--- config.mk ---
export PLATFORM = asap7
export DESIGN_NAME = ldpc_frame_scheduler_flat
export DESIGN_NICKNAME = d
export VERILOG_FILES = /design/src/rtl/ldpc_pkg.sv /design/src/rtl/ldpc_frame_scheduler_if.sv /design/src/rtl/ldpc_llr_assembler.sv /design/src/rtl/ldpc_frame_scheduler.sv /design/src/flat_wrapper.sv
export SDC_FILE = /design/constraint.sdc
export NUM_CORES = 1
export LEC_CHECK = 0
export CAP_MARGIN = 20
export CORE_ASPECT_RATIO = 1.4
export CORE_MARGIN = 1
export CORE_UTILIZATION = 68
export CORNER = TC
export CTS_CLUSTER_SIZE = 28
export DETAILED_ROUTE_END_ITERATION = 8
export DONT_BUFFER_PORTS = 1
export PLACE_DENSITY = 0.87
export RECOVER_POWER = 25
export SLEW_MARGIN = 20
export SYNTH_ARGS = -nofsm -noshare
export SYNTH_HDL_FRONTEND = slang
export SYNTH_SLANG_ARGS = --single-unit
--- constraint.sdc ---
# times in ps, capacitances in fF
create_clock -name clk -period 990 [get_ports clk]
set_input_delay 49.5 -clock clk [delete_from_list [all_inputs] [get_ports clk]]
set_output_delay 49.5 -clock clk [all_outputs]
set_load 2 [all_outputs]
--- src/rtl/ldpc_pkg.sv ---
// Shared constants, FSM state type and frame bit-offset helper for the LDPC front end.
package ldpc_pkg;

  localparam int unsigned N       = 12;
  localparam int unsigned LLR_W   = 6;
  localparam int unsigned MAX_CYC = 32;
  localparam int unsigned CNT_W   = 6;
  localparam int unsigned BEAT_W  = $clog2(N);
  localparam int unsigned FRAME_W = N * LLR_W;
  localparam int unsigned OFF_W   = $clog2(FRAME_W);

  typedef enum logic [1:0] {
    StIdle,
    StLaunch,
    StWait,
    StResult
  } state_e;

  // LSB position of LLR k; the first LLR of a frame sits in the MSBs.
  function automatic int unsigned llr_lsb(input int unsigned k);
    return LLR_W * (N - 1 - k);
  endfunction

endpackage

--- src/rtl/ldpc_frame_scheduler_if.sv ---
// LLR input stream and result stream of the LDPC frame scheduler.
interface ldpc_frame_scheduler_if;
  import ldpc_pkg::*;

  logic             llr_valid;
  logic             llr_ready;
  logic [LLR_W-1:0] llr_data;
  logic             llr_last;
  logic             out_valid;
  logic             out_ready;
  logic [N-1:0]     out_v_hat;
  logic             out_converged;
  logic [CNT_W-1:0] out_cycles;

  modport master (
    output llr_valid, llr_data, llr_last, out_ready,
    input  llr_ready, out_valid, out_v_hat, out_converged, out_cycles
  );

  modport slave (
    input  llr_valid, llr_data, llr_last, out_ready,
    output llr_ready, out_valid, out_v_hat, out_converged, out_cycles
  );

endinterface

--- src/rtl/ldpc_llr_assembler.sv ---
// Collects N serial LLR beats into one frame, checks framing, and holds it until taken.
module ldpc_llr_assembler
  import ldpc_pkg::*;
(
  input  logic               clk,
  input  logic               rst,
  input  logic               llr_valid_i,
  input  logic [LLR_W-1:0]   llr_data_i,
  input  logic               llr_last_i,
  output logic               llr_ready_o,
  input  logic               take_i,
  output logic               asm_full_o,
  output logic [FRAME_W-1:0] asm_data_o,
  output logic               frame_err_o
);

  localparam logic [BEAT_W-1:0] LastBeat = BEAT_W'(N - 1);

  logic [BEAT_W-1:0]  cnt_q, cnt_d;
  logic [FRAME_W-1:0] asm_q, asm_d;
  logic               full_q, full_d;
  logic               err_q, err_d;
  logic               rdy_q;
  logic               fire;
  logic               at_end;
  logic [OFF_W-1:0]   off;

  // rdy_q keeps llr_ready low until the first clock edge after reset release.
  assign llr_ready_o = rdy_q && !full_q;
  assign fire        = llr_valid_i && llr_ready_o;
  assign at_end      = (cnt_q == LastBeat);
  assign off         = OFF_W'(llr_lsb(32'(cnt_q)));
  assign asm_full_o  = full_q;
  assign asm_data_o  = asm_q;
  assign frame_err_o = err_q;

  always_comb begin
    cnt_d  = cnt_q;
    asm_d  = asm_q;
    full_d = full_q;
    err_d  = 1'b0;
    if (take_i) begin
      full_d = 1'b0;
    end
    if (fire) begin
      asm_d[off +: LLR_W] = llr_data_i;
      cnt_d = cnt_q + 1'b1;
      if (llr_last_i || at_end) begin
        cnt_d = '0;
        if (llr_last_i && at_end) begin
          full_d = 1'b1;
        end else begin
          err_d = 1'b1;
        end
      end
    end
  end

  always_ff @(posedge clk or posedge rst) begin
    if (rst) begin
      cnt_q  <= '0;
      asm_q  <= '0;
      full_q <= 1'b0;
      err_q  <= 1'b0;
      rdy_q  <= 1'b0;
    end else begin
      cnt_q  <= cnt_d;
      asm_q  <= asm_d;
      full_q <= full_d;
      err_q  <= err_d;
      rdy_q  <= 1'b1;
    end
  end

endmodule

--- src/rtl/ldpc_frame_scheduler.sv ---
// Launches assembled frames into the LDPC decoder and returns hard decisions with a
// converged/timeout flag; assembly of the next frame overlaps decoding.
module ldpc_frame_scheduler
  import ldpc_pkg::*;
(
  input  logic                 clk,
  input  logic                 rst,
  ldpc_frame_scheduler_if.slave bus_io,
  output logic                 dec_lambda_valid_o,
  output logic [FRAME_W-1:0]   dec_lambda_o,
  input  logic [N-1:0]         dec_v_hat_i,
  input  logic                 dec_done_i,
  output logic                 frame_err_o,
  output logic                 busy_o
);

  state_e             state_q, state_d;
  logic [FRAME_W-1:0] lambda_q, lambda_d;
  logic [CNT_W-1:0]   cyc_q, cyc_d;
  logic [N-1:0]       vhat_q, vhat_d;
  logic               conv_q, conv_d;
  logic [CNT_W-1:0]   ocyc_q, ocyc_d;
  logic               take;
  logic               asm_full;
  logic [FRAME_W-1:0] asm_data;

  ldpc_llr_assembler u_asm (
    .clk         (clk),
    .rst         (rst),
    .llr_valid_i (bus_io.llr_valid),
    .llr_data_i  (bus_io.llr_data),
    .llr_last_i  (bus_io.llr_last),
    .llr_ready_o (bus_io.llr_ready),
    .take_i      (take),
    .asm_full_o  (asm_full),
    .asm_data_o  (asm_data),
    .frame_err_o (frame_err_o)
  );

  always_comb begin
    state_d  = state_q;
    lambda_d = lambda_q;
    cyc_d    = cyc_q;
    vhat_d   = vhat_q;
    conv_d   = conv_q;
    ocyc_d   = ocyc_q;
    take     = 1'b0;
    unique case (state_q)
      StIdle: begin
        if (asm_full) begin
          lambda_d = asm_data;
          take     = 1'b1;
          state_d  = StLaunch;
        end
      end
      StLaunch: begin
        cyc_d   = '0;
        state_d = StWait;
      end
      StWait: begin
        cyc_d = cyc_q + 1'b1;
        // Counter 0 masks a done left over from the previous frame.
        if ((cyc_q != '0) && dec_done_i) begin
          vhat_d  = dec_v_hat_i;
          conv_d  = 1'b1;
          ocyc_d  = cyc_q;
          state_d = StResult;
        end else if (cyc_q == CNT_W'(MAX_CYC)) begin
          vhat_d  = dec_v_hat_i;
          conv_d  = 1'b0;
          ocyc_d  = CNT_W'(MAX_CYC);
          state_d = StResult;
        end
      end
      StResult: begin
        if (bus_io.out_ready) begin
          state_d = StIdle;
        end
      end
      default: state_d = StIdle;
    endcase
  end

  always_ff @(posedge clk or posedge rst) begin
    if (rst) begin
      state_q  <= StIdle;
      lambda_q <= '0;
      cyc_q    <= '0;
      vhat_q   <= '0;
      conv_q   <= 1'b0;
      ocyc_q   <= '0;
    end else begin
      state_q  <= state_d;
      lambda_q <= lambda_d;
      cyc_q    <= cyc_d;
      vhat_q   <= vhat_d;
      conv_q   <= conv_d;
      ocyc_q   <= ocyc_d;
    end
  end

  assign dec_lambda_valid_o   = (state_q == StLaunch);
  assign dec_lambda_o         = lambda_q;
  assign busy_o               = (state_q == StLaunch) || (state_q == StWait);
  assign bus_io.out_valid     = (state_q == StResult);
  assign bus_io.out_v_hat     = vhat_q;
  assign bus_io.out_converged = conv_q;
  assign bus_io.out_cycles    = ocyc_q;

endmodule

--- src/flat_wrapper.sv ---
// flat-port wrapper written by rule: the top's interface ports become plain ports
module ldpc_frame_scheduler_flat import ldpc_pkg::*;
  (clk, rst, dec_lambda_valid_o, dec_lambda_o, dec_v_hat_i, dec_done_i, frame_err_o, busy_o, bus_io_llr_valid, bus_io_llr_data, bus_io_llr_last, bus_io_out_ready, bus_io_llr_ready, bus_io_out_valid, bus_io_out_v_hat, bus_io_out_converged, bus_io_out_cycles);
  ldpc_frame_scheduler_if bus_io_i ();
  input  logic clk;
  input  logic rst;
  output logic dec_lambda_valid_o;
  output logic [FRAME_W-1:0] dec_lambda_o;
  input  logic [N-1:0] dec_v_hat_i;
  input  logic dec_done_i;
  output logic frame_err_o;
  output logic busy_o;
  input wire logic [$bits(bus_io_i.llr_valid)-1:0] bus_io_llr_valid;
  input wire logic [$bits(bus_io_i.llr_data)-1:0] bus_io_llr_data;
  input wire logic [$bits(bus_io_i.llr_last)-1:0] bus_io_llr_last;
  input wire logic [$bits(bus_io_i.out_ready)-1:0] bus_io_out_ready;
  output wire logic [$bits(bus_io_i.llr_ready)-1:0] bus_io_llr_ready;
  output wire logic [$bits(bus_io_i.out_valid)-1:0] bus_io_out_valid;
  output wire logic [$bits(bus_io_i.out_v_hat)-1:0] bus_io_out_v_hat;
  output wire logic [$bits(bus_io_i.out_converged)-1:0] bus_io_out_converged;
  output wire logic [$bits(bus_io_i.out_cycles)-1:0] bus_io_out_cycles;
  assign bus_io_i.llr_valid = bus_io_llr_valid;
  assign bus_io_i.llr_data = bus_io_llr_data;
  assign bus_io_i.llr_last = bus_io_llr_last;
  assign bus_io_i.out_ready = bus_io_out_ready;
  assign bus_io_llr_ready = bus_io_i.llr_ready;
  assign bus_io_out_valid = bus_io_i.out_valid;
  assign bus_io_out_v_hat = bus_io_i.out_v_hat;
  assign bus_io_out_converged = bus_io_i.out_converged;
  assign bus_io_out_cycles = bus_io_i.out_cycles;
  ldpc_frame_scheduler u_core (.clk(clk), .rst(rst), .bus_io(bus_io_i), .dec_lambda_valid_o(dec_lambda_valid_o), .dec_lambda_o(dec_lambda_o), .dec_v_hat_i(dec_v_hat_i), .dec_done_i(dec_done_i), .frame_err_o(frame_err_o), .busy_o(busy_o));
endmodule
# After elaboration in Yosys (flattened, before gate mapping)
# Index checks and enable logic that the tools add are counted.
# op_classes
mul,1
n_eq_ne,8
n_addsub,4
n_mux,23
n_shift,2
n_reduce_logical,14
# op_table
operator,n
72-bit bitwise mux,1
"6-bit by 9-bit variable shift with 72-bit output, first input constant",1
6-bit by 9-bit indexed part select with 72-bit output,1
"2-bit by 32-bit multiplier with 6-bit output, first input constant",1
12-bit two-way mux,2
6-bit two-way mux,2
6-bit one-hot mux with 2 select lines,1
1-bit two-way mux,11
7-bit negator with 9-bit output,1
2-bit two-way mux,4
2-bit one-hot mux with 4 select lines,1
"6-bit by 1-bit adder with 6-bit output, second input constant",1
"6-bit == test, second input constant",1
6-bit nonzero test,1
"4-bit by 4-bit subtractor with 5-bit output, first input constant",1
"4-bit by 1-bit adder with 4-bit output, second input constant",1
"2-bit == test, second input constant",2
"4-bit == test, second input constant",1
1-bit logical AND,4
4-bit two-way mux,1
"2-bit != test, second input constant",2
2-bit AND reduction,2
2-bit nonzero test,2
"3-bit by 1-bit != test with 1-bit output, second input constant",1
5 further kinds,6
# word_totals
regBits,178
word_cells,63
inputBits,24
out_inout_bits,96

# Longest topological paths before layout
# Gate-level depths: netlist of the first run.
# logic_depth
word_depth,6
mapped_depth,7
mapped_depth_nobuf,4

# Modules after synthesis
# A second synthesis of the first run with hierarchy kept.
# unflattened
cells_unflattened,893
area_unflattened_um2,130.068
# modules_own_cells
mod,area_each_um2,seq_area_each_um2,cells_each,instances
ldpc_frame_scheduler,65.085,37.529,439,1
ldpc_llr_assembler,64.983,29.947,454,1

# Worst setup path after synthesis of the first run
# No wires, ideal clock.
# synth_timing
path_type,register -> register
start,reg u_core.cyc_q[4]
end,"reg u_core.ocyc_q[4], in the netlist u_core.bus_io.out_cycles[4]"
synth_period_minus_slack_ps,276.6
setup_time_ps,26.9
required_time_ps,963.1
arrival_time_ps,249.7
stages_incl_launch_ff,7
path_buffers,2
path_slack_ps,713.4
path_cell_list,DFFASRHQNx1 > AND5x2 > OR4x1 > BUFx6f > BUFx3 > OR3x1 > OAI21x1
# synth_via
elab_chain_cells,4
elab_cells_between_ends,6
cone_classes,eq/ne (1); mux (1); reduce/logical (4)
# synth_lines
element,line,source
from (decl),ldpc_frame_scheduler.sv:19,"logic [CNT_W-1:0] cyc_q, cyc_d;"
from (signal assigned),ldpc_frame_scheduler.sv:95,cyc_q <= cyc_d;
6-bit nonzero test,ldpc_frame_scheduler.sv:63,if ((cyc_q != '0) && dec_done_i) begin
1-bit logical AND,ldpc_frame_scheduler.sv:63,
2-bit nonzero test (no source line),--,
2-bit AND reduction (no source line),--,
to (signal assigned),ldpc_frame_scheduler.sv:98,ocyc_q <= ocyc_d;
to (decl),ldpc_frame_scheduler.sv:22,"logic [CNT_W-1:0] ocyc_q, ocyc_d;"
# Several ways; a longest one is shown, not always the timed one.
# A chain may end at the register's enable or synchronous reset.

# Worst setup path in the final report of the first run
# layout_timing
start,reg u_core.u_asm.cnt_q[0]
end,"reg u_core.u_asm.asm_q[15], in the netlist u_core.u_asm.asm_data_o[15]"
# layout_via
elab_chain_cells,5
elab_cells_between_ends,6
cone_classes,add/sub (2); mul (1); shift (2); mux (1)
# layout_lines
element,line,source
from (decl),ldpc_llr_assembler.sv:19,"logic [BEAT_W-1:0] cnt_q, cnt_d;"
from (signal assigned),ldpc_llr_assembler.sv:67,cnt_q <= cnt_d;
4-bit by 4-bit subtractor with 5-bit output (*),ldpc_pkg.sv:21,return LLR_W * (N - 1 - k);
2-bit by 32-bit multiplier with 6-bit output (*),ldpc_pkg.sv:21,
7-bit negator with 9-bit output (*),ldpc_llr_assembler.sv:46,asm_d[off +: LLR_W] = llr_data_i;
6-bit by 9-bit indexed part select with 72-bit output or 6-bit by 9-bit variable shift with 72-bit output (tied branches),ldpc_llr_assembler.sv:46,
72-bit bitwise mux (*),ldpc_llr_assembler.sv:46,
to (signal assigned),ldpc_llr_assembler.sv:68,asm_q <= asm_d;
to (decl),ldpc_llr_assembler.sv:20,"logic [FRAME_W-1:0] asm_q, asm_d;"
# Every way passes the cells marked *; elsewhere a longest branch is shown, timed or not.

==> run metrics, run 1 <==
status complete, no violations; clock period minus final worst setup slack about 430 ps; number of global-route vias before repair 7549; vias per cell approximately 7.3; total die area ~250 um2; clock power share a little over a fifth; setup repair bufs after CTS 0; CTS Buf Count 17; first-pass GRT wire length a little under 4 mm; core area between 150 and 200 um2; Hold Vio Cnt, Final 0; CP peak stage delay 126 ps; Ys Warns 1; Max Freq 2310 MHz; GRT Total Usage roughly an eighth; CTS sink cnt roughly 180; Seq/Total Area, Yosys 53.3%; RSZ-0062 raised after global routing false; Hold Slack 2.33 ps; P_sw around 0.32 mW; Gate power share 38.3%; M3 track demand over resource a little over a quarter; pwr/cell area 6100 nW/um2; setup TNS 0 ps; Hold Crit Start bus_io_llr_valid; sequential group share of total power about two fifths; H-tree Lvls 4; final WL about 2.6 mm; most common cell after layout, fill and taps aside TIEHIx1; die height 18.1 um; antenna fix cells 0; TritonCTS clock tree done; Rows between 50 and 60; placed instance count 1117; CTS resizes 0; Initial Util 69.1%; Placed Area 134 um2; wire length on M2 764 um; endpoints failing setup 0; Startpoint Class flop; CP Max Fanout 25; Internal roughly 0.56 mW; via count 8811; Worst Path Buf+Inv 1; M3 WL post-DR between 1 and 1.5 mm; cell area after layout about 140 um2; final period utilization 43.7%; post-synthesis area per instance 0.145 um2; Worst Path Required 1057 ps; Relative slew margins 33.6%; Hold WC Path Type in -> reg; DRC Markers 0; 1st-pass router iterations 4; post-DP HPWL 1.74 mm; arrival time worst endpoint 499 ps; Post-DRT Antenna Nets 0; largest net degree at the start of global routing 100; I/O pins 120; critical path endpoint category flop; maximum VDD drop 0.00186 V; M4 wire len about 390 um; Distinct cells, synth 36; Cell Area, Synth 127 um2; commonest non-fill, non-tap cells in the layout 179 x TIEHIx1, 178 x DFFASRHQNx1, 164 x INVx1; global-route track usage on M4 4.16%; Post-Synthesis Cells 875; P_leak 94.6 nW; root buffer cell BUFx4; M2 Use GR 28.3%; I/O Buffers 0; Worst setup startpoint u_core.u_asm.cnt_q[0]$_DFFE_PP0P_; worst skew pair latency 87 ps; Clock transition at path regs 17 ps; die extent in x 13.5 um; CTS max path bufs 2; synth-to-layout area growth 13.9%; layer with the highest usage M2; share of cells above drive strength 1 23.9%; worst-path cell chain INVx1, AND2x2, NAND2x1, OA21x2; routed len/inst roughly 2.2 um; Detailed Route Iter0 Violations 274; gpl congestion approximately 0.57; slowest CP cell DFFASRHQNx1; fin. max-slew vios 0; Max-cap violations 0; Final Instance Count excl. Fillers around 1.2k; Yosys reg bits 178; Nets 1103; Sw Share roughly 36%; clk_skew 6.46 ps; CP Class reg -> reg; worst slew pin tran 212 ps; Worst path top cell family by delay flip-flops; reg-to-reg startpoint u_core.u_asm.cnt_q[0]$_DFFE_PP0P_; GR Overflow Total 0
[synth_stat cells, drive strengths merged]
cell type | count | area share (%)
DFFASRHQN | 178 | 53
INV | 165 | 5.7
OA21 | 116 | 9.4
AO21 | 83 | 5.8
OR3 | 59 | 4.1
BUF | 58 | 3.7
NAND2 | 47 | 3.3
AND3 | 33 | 2.3
AND2 | 22 | 1.5
OAI21 | 20 | 1.8
AND4 | 16 | 1.3
AOI21 | 11 | 1.0
AO32 | 10 | 0.92
NOR2 | 8 | 0.55
AND5 | 7 | 0.92
AO22 | 6 | 0.62
AOI22 | 6 | 0.69
OA211 | 5 | 0.46
OR2 | 4 | 0.28
OR4 | 4 | 0.32
AOI211 | 3 | 0.41
XNOR2 | 3 | 0.38
AO221 | 2 | 0.23
OR5 | 2 | 0.18
XOR2 | 2 | 0.25
AOI221 | 1 | 0.16
NAND3 | 1 | 0.13
NOR3 | 1 | 0.13
OAI22 | 1 | 0.12
TIEHI | 1 | 0.035
[flip-flops by register name (all words and copies together) (netlist names)]
register and flops:
u_core.u_asm.cnt_q 4, u_core.u_asm.rdy_q 1, u_core.bus_io.out_cycles 6, u_core.dec_lambda_o 72
u_core.u_asm.frame_err_o 1, u_core.u_asm.asm_data_o 72, u_core.u_asm.asm_full_o 1, u_core.cyc_q 6
u_core.bus_io.out_converged 1, u_core.bus_io.out_v_hat 12, u_core.state_q 2
[layout make-up]
| cell class | count | area, um2 |
|---|---|---|
| Sequential cell | 178 | 67.5 |
| Multi-Input combinational cell | 473 | 47.2 |
| Fill cell | 820 | 39.1 |
| Tie cell | 179 | 7.83 |
| Inverter | 165 | 7.23 |
| Timing Repair Buffer | 65 | 5.09 |
| Clock buffer | 26 | 5.02 |
| Tap cell | 118 | 3.44 |
| Clock inverter | 6 | 0.860 |
[path summary, 6_finish.rpt]
check | end | slack [ps] | depth (start not counted)
worst max register to register | u_core.u_asm.asm_data_o[15]$_DFFE_PP0P_ | 558 | 4
worst max-delay path | u_core.u_asm.asm_data_o[15]$_DFFE_PP0P_ | 558 | 4
worst min register to register | u_core.bus_io.out_cycles[0]$_DFFE_PP0P_ | 56 | 1
worst min-delay path | u_core.u_asm.asm_data_o[25]$_DFFE_PP0P_ | 2 | 2
max in group asynchronous | u_core.u_asm.asm_data_o[18]$_DFFE_PP0P_ | 727 | 7
min in group asynchronous | u_core.bus_io.out_v_hat[7]$_DFFE_PP0P_ | 14 | 5
[stage by stage]
| stage | total power [mW] | utilization (%) | setup slack (ps) |
|---|---|---|---|
| floorplan | 0.649 | - | 455 |
| global route | 0.903 | 78.7 | 548 |
| global placement | 0.666 | 72.9 | 589 |
| detailed placement | 0.672 | 72.9 | 579 |
| CTS | 0.872 | 78.1 | 573 |
| finish | 0.879 | 78.7 | 558 |
[power groups by stage]
stage | sequential [mW] | clock, mW | combinational, mW
2_1_floorplan | 0.338 | 0 | 0.311
3_3_place_gp | 0.356 | 0 | 0.310
3_5_place_dp | 0.358 | 0 | 0.314
4_1_cts | 0.353 | 0.188 | 0.331
5_1_grt | 0.357 | 0.194 | 0.351
6_report | 0.354 | 0.188 | 0.337
[cell families (layout without fill, tap and decap cells)]
kind of cell	Yosys count	in the layout	synth area share, %
AOI/OAI and AO/OA	264	264	21.7
DFF	178	178	53.3
buffers and inverters	223	262	9.37
other	1	179	0.0346
xor gates and xnor gates	5	5	0.634
and+or+nand+nor	204	204	15.0
[per-layer routing]
metal / vias up / share of wire, %
M7: - / 0
M6: 0 / 0
M5: 0 / 4.8
M4: 115 / 15
M3: 855 / 51
M2: 4728 / 29
M1: 3113 / -
[timing repair]
item | in CTS | in global routing
endpoints found under the hold margin | 134 | 51
hold buffers | 50 | 7
setup endpoints to repair | 0 | 0
Note: power is estimated with default switching activity, not from simulation.
==> run 2, diff against run 1 <==
CORE_UTILIZATION = 57   (was 68)
PLACE_DENSITY = 0.78   (was 0.87)
clock period = 350 ps   (was 990 ps; I/O delays follow)
==> run 2 against run 1 <==
Critical endpoint is now u_core.bus_io.out_v_hat[11]$_DFFE_PP0P_. Power increased to 2.8 times the previous value. Sequential cell count unchanged. Via count up 1.7%. First-iteration DRC count is 2.2% higher. The flow now finishes with violations (slew limit). Die area rose by 17%. Sequential power rose to 2.7 times the previous value. Non-clock buffer count is 68 higher.
==> run metrics, run 2 (synthesized netlist as in run 1, its figures left out) <==
status complete, but fails checks (was complete, no violations); violated checks slew limit; first-pass GRT wire length 4.22 mm (was 3.98 mm); pwr/cell area 16700 nW/um2 (was 6100 nW/um2); Max Freq 2930 MHz (was 2310 MHz); CP Max Fanout 18 (was 25); Layout Utilization 68.8% (was 78.7%); dpl ws 54.2 ps (was 579 ps); Post-DRT Antenna Nets 0 (unchanged); Hold Crit Start dec_v_hat_i[2] (was bus_io_llr_valid); CP Class reg -> reg (unchanged); number of fill cells 1087 (was 820); I/O pins 120 (unchanged); worst setup margin 9.25 ps (was 558 ps); RSZ-0062 raised after global routing false (unchanged); share of cells above drive strength 1 28.4% (was 23.9%); die extent in x 14.6 um (was 13.5 um); synth-to-layout area growth 17.7% (was 13.9%); arrival time worst endpoint 408 ps (was 499 ps); Hold WC Path Type in -> reg (unchanged); Nets 1171 (was 1103); total die area 286 um2 (was 245 um2); Rows 64 (was 59); endpoints failing setup 0 (unchanged); post-DP HPWL 1.84 mm (was 1.74 mm); critical path endpoint category flop (unchanged); H-tree Lvls 4 (unchanged); Detailed Route Iter0 Violations 280 (was 274); root buffer cell BUFx4 (unchanged); routed len/inst 2.11 um (was 2.18 um); 1st-pass router iterations 4 (unchanged); clock period minus final worst setup slack 341 ps (was 432 ps); Max-cap violations 0 (unchanged); via count 8957 (was 8811); Placed Area 136 um2 (was 134 um2); I/O Buffers 0 (unchanged); Min-Delay Endpoint u_core.bus_io.out_v_hat[2]$_DFFE_PP0P_ (was u_core.u_asm.asm_data_o[25]$_DFFE_PP0P_); worst skew pair latency 89 ps (was 87 ps); antenna fix cells 0 (unchanged); Multi-input gate area 47.2 um2 (unchanged); sequential cell area 67.5 um2 (unchanged); gpl congestion 0.578 (was 0.571); Startpoint Class flop (unchanged); CTS sink cnt 178 (unchanged); number of global-route vias before repair 8083 (was 7549); fin. max-slew vios 96 (was 0); # hold bufs at CTS 110 (was 50); GR Overflow Total 0 (unchanged); Hold Vio Cnt, Final 0 (unchanged); P_leak 99.7 nW (was 94.6 nW); final period utilization 97.4% (was 43.7%); cell area after layout 149 um2 (was 144 um2); Clock transition at path regs 18 ps (was 17 ps); TritonCTS clock tree done (unchanged); maximum VDD drop 0.00542 V (was 0.00186 V); commonest non-fill, non-tap cells in the layout 179 x TIEHIx1, 178 x DFFASRHQNx1, 163 x INVx1 (was 179 x TIEHIx1, 178 x DFFASRHQNx1, 164 x INVx1); FF-to-FF End u_core.bus_io.out_v_hat[11]$_DFFE_PP0P_ (was u_core.u_asm.asm_data_o[15]$_DFFE_PP0P_); final WL 2.72 mm (was 2.64 mm); most common cell after layout, fill and taps aside TIEHIx1 (unchanged); FF-to-FF setup slack 9 ps (was 558 ps); worst slew pin tran 408 ps (was 212 ps); reg-to-reg startpoint u_core.cyc_q[0]$_DFFE_PP0P_ (was u_core.u_asm.cnt_q[0]$_DFFE_PP0P_); GRT Total Usage 11.7% (was 12.9%); Worst Path Required 417 ps (was 1057 ps); Relative slew margins -27.5% (was 33.6%); vias per cell 6.95 (was 7.28); CTS max path bufs 2 (unchanged); R2R depth 6 (was 4); Hold Path Depth 5 (was 2); largest net degree at the start of global routing 96 (was 100); DRC Markers 0 (unchanged); setup repair bufs after CTS 0 (unchanged); setup TNS 0 ps (unchanged); CTS Buf Count 17 (unchanged); clk_skew 7.84 ps (was 6.46 ps); Initial Util 58.5% (was 69.1%); core area 216 um2 (was 183 um2); die height 19.6 um (was 18.1 um)
-- run 2: through the flow --
stage	hold slack (ps)	power, mW	cells
after floorplan	13.9	1.83	1053
after global placement	14.5	1.91	1143
after detailed placement	14.7	1.92	1143
after CTS	0.00387	2.47	1285
after global routing	1.45	2.56	1288
final	4.89	2.48	1288
-- run 2: worst max path at each step --
stage | from | endpoint | slack, ps | cells past startpoint
after floorplan | u_core.cyc_q[4]$_DFFE_PP0P_ | u_core.bus_io.out_cycles[4]$_DFFE_PP0P_ | 73 | 6
after global placement | u_core.cyc_q[4]$_DFFE_PP0P_ | u_core.state_q[0]$_DFFE_PP0P_ | 57 | 4
after detailed placement | u_core.cyc_q[4]$_DFFE_PP0P_ | u_core.state_q[0]$_DFFE_PP0P_ | 54 | 4
after CTS | u_core.cyc_q[4]$_DFFE_PP0P_ | u_core.bus_io.out_v_hat[11]$_DFFE_PP0P_ | 20 | 6
after global routing | u_core.cyc_q[4]$_DFFE_PP0P_ | u_core.bus_io.out_v_hat[0]$_DFFE_PP0P_ | 3 | 6
final | u_core.cyc_q[0]$_DFFE_PP0P_ | u_core.bus_io.out_v_hat[11]$_DFFE_PP0P_ | 9 | 6
-- run 2: final cells by class --
| type | instances | area share, % |
|---|---|---|
| tap | 128 | 2.51 |
| sequential | 178 | 45.3 |
| clock inverter | 13 | 1.12 |
| timing repair buffer | 133 | 6.77 |
| multi-input combinational | 473 | 31.7 |
| clock buffer | 19 | 2.45 |
| tie | 179 | 5.26 |
| inverter | 165 | 4.90 |
-- run 2: where the power goes --
| group | switching (mW) | total [mW] | leakage [nW] | internal (mW) |
|---|---|---|---|---|
| clock network | 0.239 | 0.473 | 6.90 | 0.235 |
| logic | 0.569 | 1.03 | 64.0 | 0.466 |
| registers | 0.119 | 0.973 | 28.8 | 0.855 |
| total | 0.926 | 2.48 | 99.7 | 1.56 |
-- run 2: critical path, stage by stage (launching register included) --
cell         delay, ps
DFFASRHQNx1         86
AND5x2              50
NAND3x1             48
NAND2x2             63
AO21x2              36
BUFx2               18
BUFx2               17
-- run 2: layer usage --
layer | vias to the layer above | global-route usage [%] | wire, um | part of all wire, %
M6 | 0 | 0 | 0 | 0
M3 | 708 | 25.3 | 1450 | 53
M4 | 112 | 3.12 | 305 | 11
M7 | - | 0 | 0 | 0
M2 | 4888 | 25.2 | 862 | 32
M1 | 3249 | - | - | -
M5 | 0 | 3.46 | 105 | 3.9
==> run 3, diff against run 2 <==
SETUP_SLACK_MARGIN = 20.0   (was default)
clock period = 290 ps   (was 350 ps; I/O delays follow)
==> run 3 against run 2 <==
The flow now finishes without violations. Sequential share of layout area shrank 1.3 points. Sequential cell count is the same. Clock skew shrank 0.15 ps. Routed wire length grew 2.1%. Non-clock buffer count grew 33. Register-to-register slack gained 13 ps. Setup slack gained 13 ps.
==> run metrics, run 3 (synthesized netlist as in run 1, its figures left out) <==
status complete, no violations (was complete, but fails checks); CP Max Fanout 28 (was 18); vias per cell 7.00 (was 6.95); Power Total 3.03 mW (was 2.48 mW); GR Overflow Total 0 (unchanged); Startpoint Class flop (unchanged); TritonCTS clock tree done (unchanged); post-DP HPWL 1.82 mm (was 1.84 mm); M4 wire len 329 um (was 305 um); core area 216 um2 (unchanged); M3 WL post-DR 1.42 mm (was 1.45 mm); Hold WC Path Type in -> reg (unchanged); CP endpoint u_core.u_asm.asm_data_o[24]$_DFFE_PP0P_ (was u_core.bus_io.out_v_hat[11]$_DFFE_PP0P_); GRT Total Usage 11.9% (was 11.7%); final period utilization 92.4% (was 97.4%); R2R depth 5 (was 6); Post-DRT Antenna Nets 0 (unchanged); total die area 286 um2 (unchanged); Hold Vio Cnt, Final 0 (unchanged); Hold Slack 4.74 ps (was 4.89 ps); Nets 1204 (was 1171); antenna fix cells 0 (unchanged); endpoints failing setup 0 (unchanged); wire length on M2 882 um (was 862 um); routed len/inst 2.10 um (was 2.11 um); FF-to-FF setup slack 22 ps (was 9 ps); 1st-pass router iterations 4 (unchanged); pwr/cell area 19800 nW/um2 (was 16700 nW/um2); P_leak 107 nW (was 99.7 nW); Relative slew margins 46.8% (was -27.5%); die extent in x 14.6 um (unchanged); share of cells above drive strength 1 31.2% (was 28.4%); worst slew pin tran 170 ps (was 408 ps); Placed Area 137 um2 (was 136 um2); CP peak stage delay 67 ps (was 86 ps); final WL 2.78 mm (was 2.72 mm); I/O Buffers 0 (unchanged); RSZ-0062 raised after global routing true (was false); Layout Utilization 70.8% (was 68.8%); CTS Buf Count 17 (unchanged); worst-path cell chain BUFx10, OR3x1, OR5x1, BUFx3, OAI21x1 (was AND5x2, NAND3x1, NAND2x2, AO21x2, BUFx2, BUFx2); first-pass GRT wire length 4.31 mm (was 4.22 mm); most common cell after layout, fill and taps aside TIEHIx1 (unchanged); FF-to-FF End u_core.u_asm.asm_data_o[24]$_DFFE_PP0P_ (was u_core.bus_io.out_v_hat[11]$_DFFE_PP0P_); setup TNS 0 ps (unchanged); root buffer cell BUFx4 (unchanged); Worst Path Required 352 ps (was 417 ps); critical path endpoint category flop (unchanged); largest net degree at the start of global routing 53 (was 96); worst skew pair latency 88 ps (was 89 ps); CTS sink cnt 178 (unchanged); maximum VDD drop 0.00569 V (was 0.00542 V); Initial Util 58.5% (unchanged); commonest non-fill, non-tap cells in the layout 179 x TIEHIx1, 178 x DFFASRHQNx1, 160 x INVx1 (was 179 x TIEHIx1, 178 x DFFASRHQNx1, 163 x INVx1); Worst setup startpoint u_core.u_asm.cnt_q[1]$_DFFE_PP0P_ (was u_core.cyc_q[0]$_DFFE_PP0P_); CTS max path bufs 2 (unchanged); number of global-route vias before repair 8108 (was 8083); fin. max-slew vios 0 (was 96); clock period minus final worst setup slack 268 ps (was 341 ps); die height 19.6 um (unchanged); Rows 64 (unchanged); arrival time worst endpoint 330 ps (was 408 ps); DRC Markers 0 (unchanged); CP Class reg -> reg (unchanged); gpl congestion 0.583 (was 0.578); Detailed Route Iter0 Violations 202 (was 280); H-tree Lvls 4 (unchanged); Clock transition at path regs 19 ps (was 18 ps); cell area after layout 153 um2 (was 149 um2); I/O pins 120 (unchanged); reg-to-reg startpoint u_core.u_asm.cnt_q[1]$_DFFE_PP0P_ (was u_core.cyc_q[0]$_DFFE_PP0P_); via count 9244 (was 8957); slowest CP cell OR5x1 (was DFFASRHQNx1); Max-cap violations 0 (unchanged); clk_skew 7.69 ps (was 7.84 ps); Max Freq 3730 MHz (was 2930 MHz); synth-to-layout area growth 21.2% (was 17.7%)
## run 3: changes by cell type in the layout (fill, tap and decap cells not counted), sizes merged
cell and delta:
BUF +33, INV -2, CKINVDC +1
## run 3: metal layers
metal / part of all wire (%) / global-route usage (%) / vias to the layer above
M7: 0 / 0 / -
M6: 0 / 0 / 0
M5: 5.2 / 4.21 / 0
M4: 12 / 3.17 / 117
M3: 51 / 25.1 / 737
M2: 32 / 25.9 / 5076
M1: - / - / 3314
## run 3: cell type report
cell class / instances / area (um2)
clock buffer: 19 / 3.72
clock inverter: 12 / 1.84
fill: 1074 / 63.1
inverter: 165 / 7.33
multi-input combinational: 473 / 47.6
sequential: 178 / 67.5
tap: 128 / 3.73
tie: 179 / 7.83
timing repair buffer: 166 / 13.8
## run 3: what timing repair did
item,CTS,global route
hold endpoints to repair,259,1
pin swaps,2,4
setup endpoints to repair,123,59
hold buffers,109,1
setup buffers,15,7
gates cloned,0,0
## run 3: how the worst min path moves through the flow
stage | depth (start not counted) | endpoint | start | slack [ps]
after floorplan | 1 | u_core.state_q[1]$_DFFE_PP0P_ | bus_io_out_ready | 11
after global placement | 1 | u_core.u_asm.frame_err_o$_DFF_PP0_ | bus_io_llr_last | 12
after detailed placement | 1 | u_core.u_asm.frame_err_o$_DFF_PP0_ | bus_io_llr_last | 12
after CTS | 4 | u_core.u_asm.asm_data_o[65]$_DFFE_PP0P_ | bus_io_llr_data[5] | 0.7
after global routing | 4 | u_core.u_asm.asm_data_o[17]$_DFFE_PP0P_ | bus_io_llr_data[5] | 0.001
final | 4 | u_core.u_asm.asm_data_o[17]$_DFFE_PP0P_ | bus_io_llr_data[5] | 5
## run 3: worst max-delay path: cells and delay by family (launching register included)
kind | cells | cell delay, ps
compound gates | 1 | 12
buf+inv | 2 | 66
flops | 1 | 62
simple gates | 2 | 103
## run 3: power breakdown
group	internal (mW)	leakage (nW)	switching, mW
sequential	1.03	28.8	0.122
combinational	0.584	71.1	0.714
clock	0.288	6.99	0.289
## run 3: through the flow
step	setup slack, ps	std cells
after detailed placement	10.1	1157
final	21.9	1320
after floorplan	20.5	1053
after global routing	14.4	1320
after CTS	11.2	1312
after global placement	12.7	1157
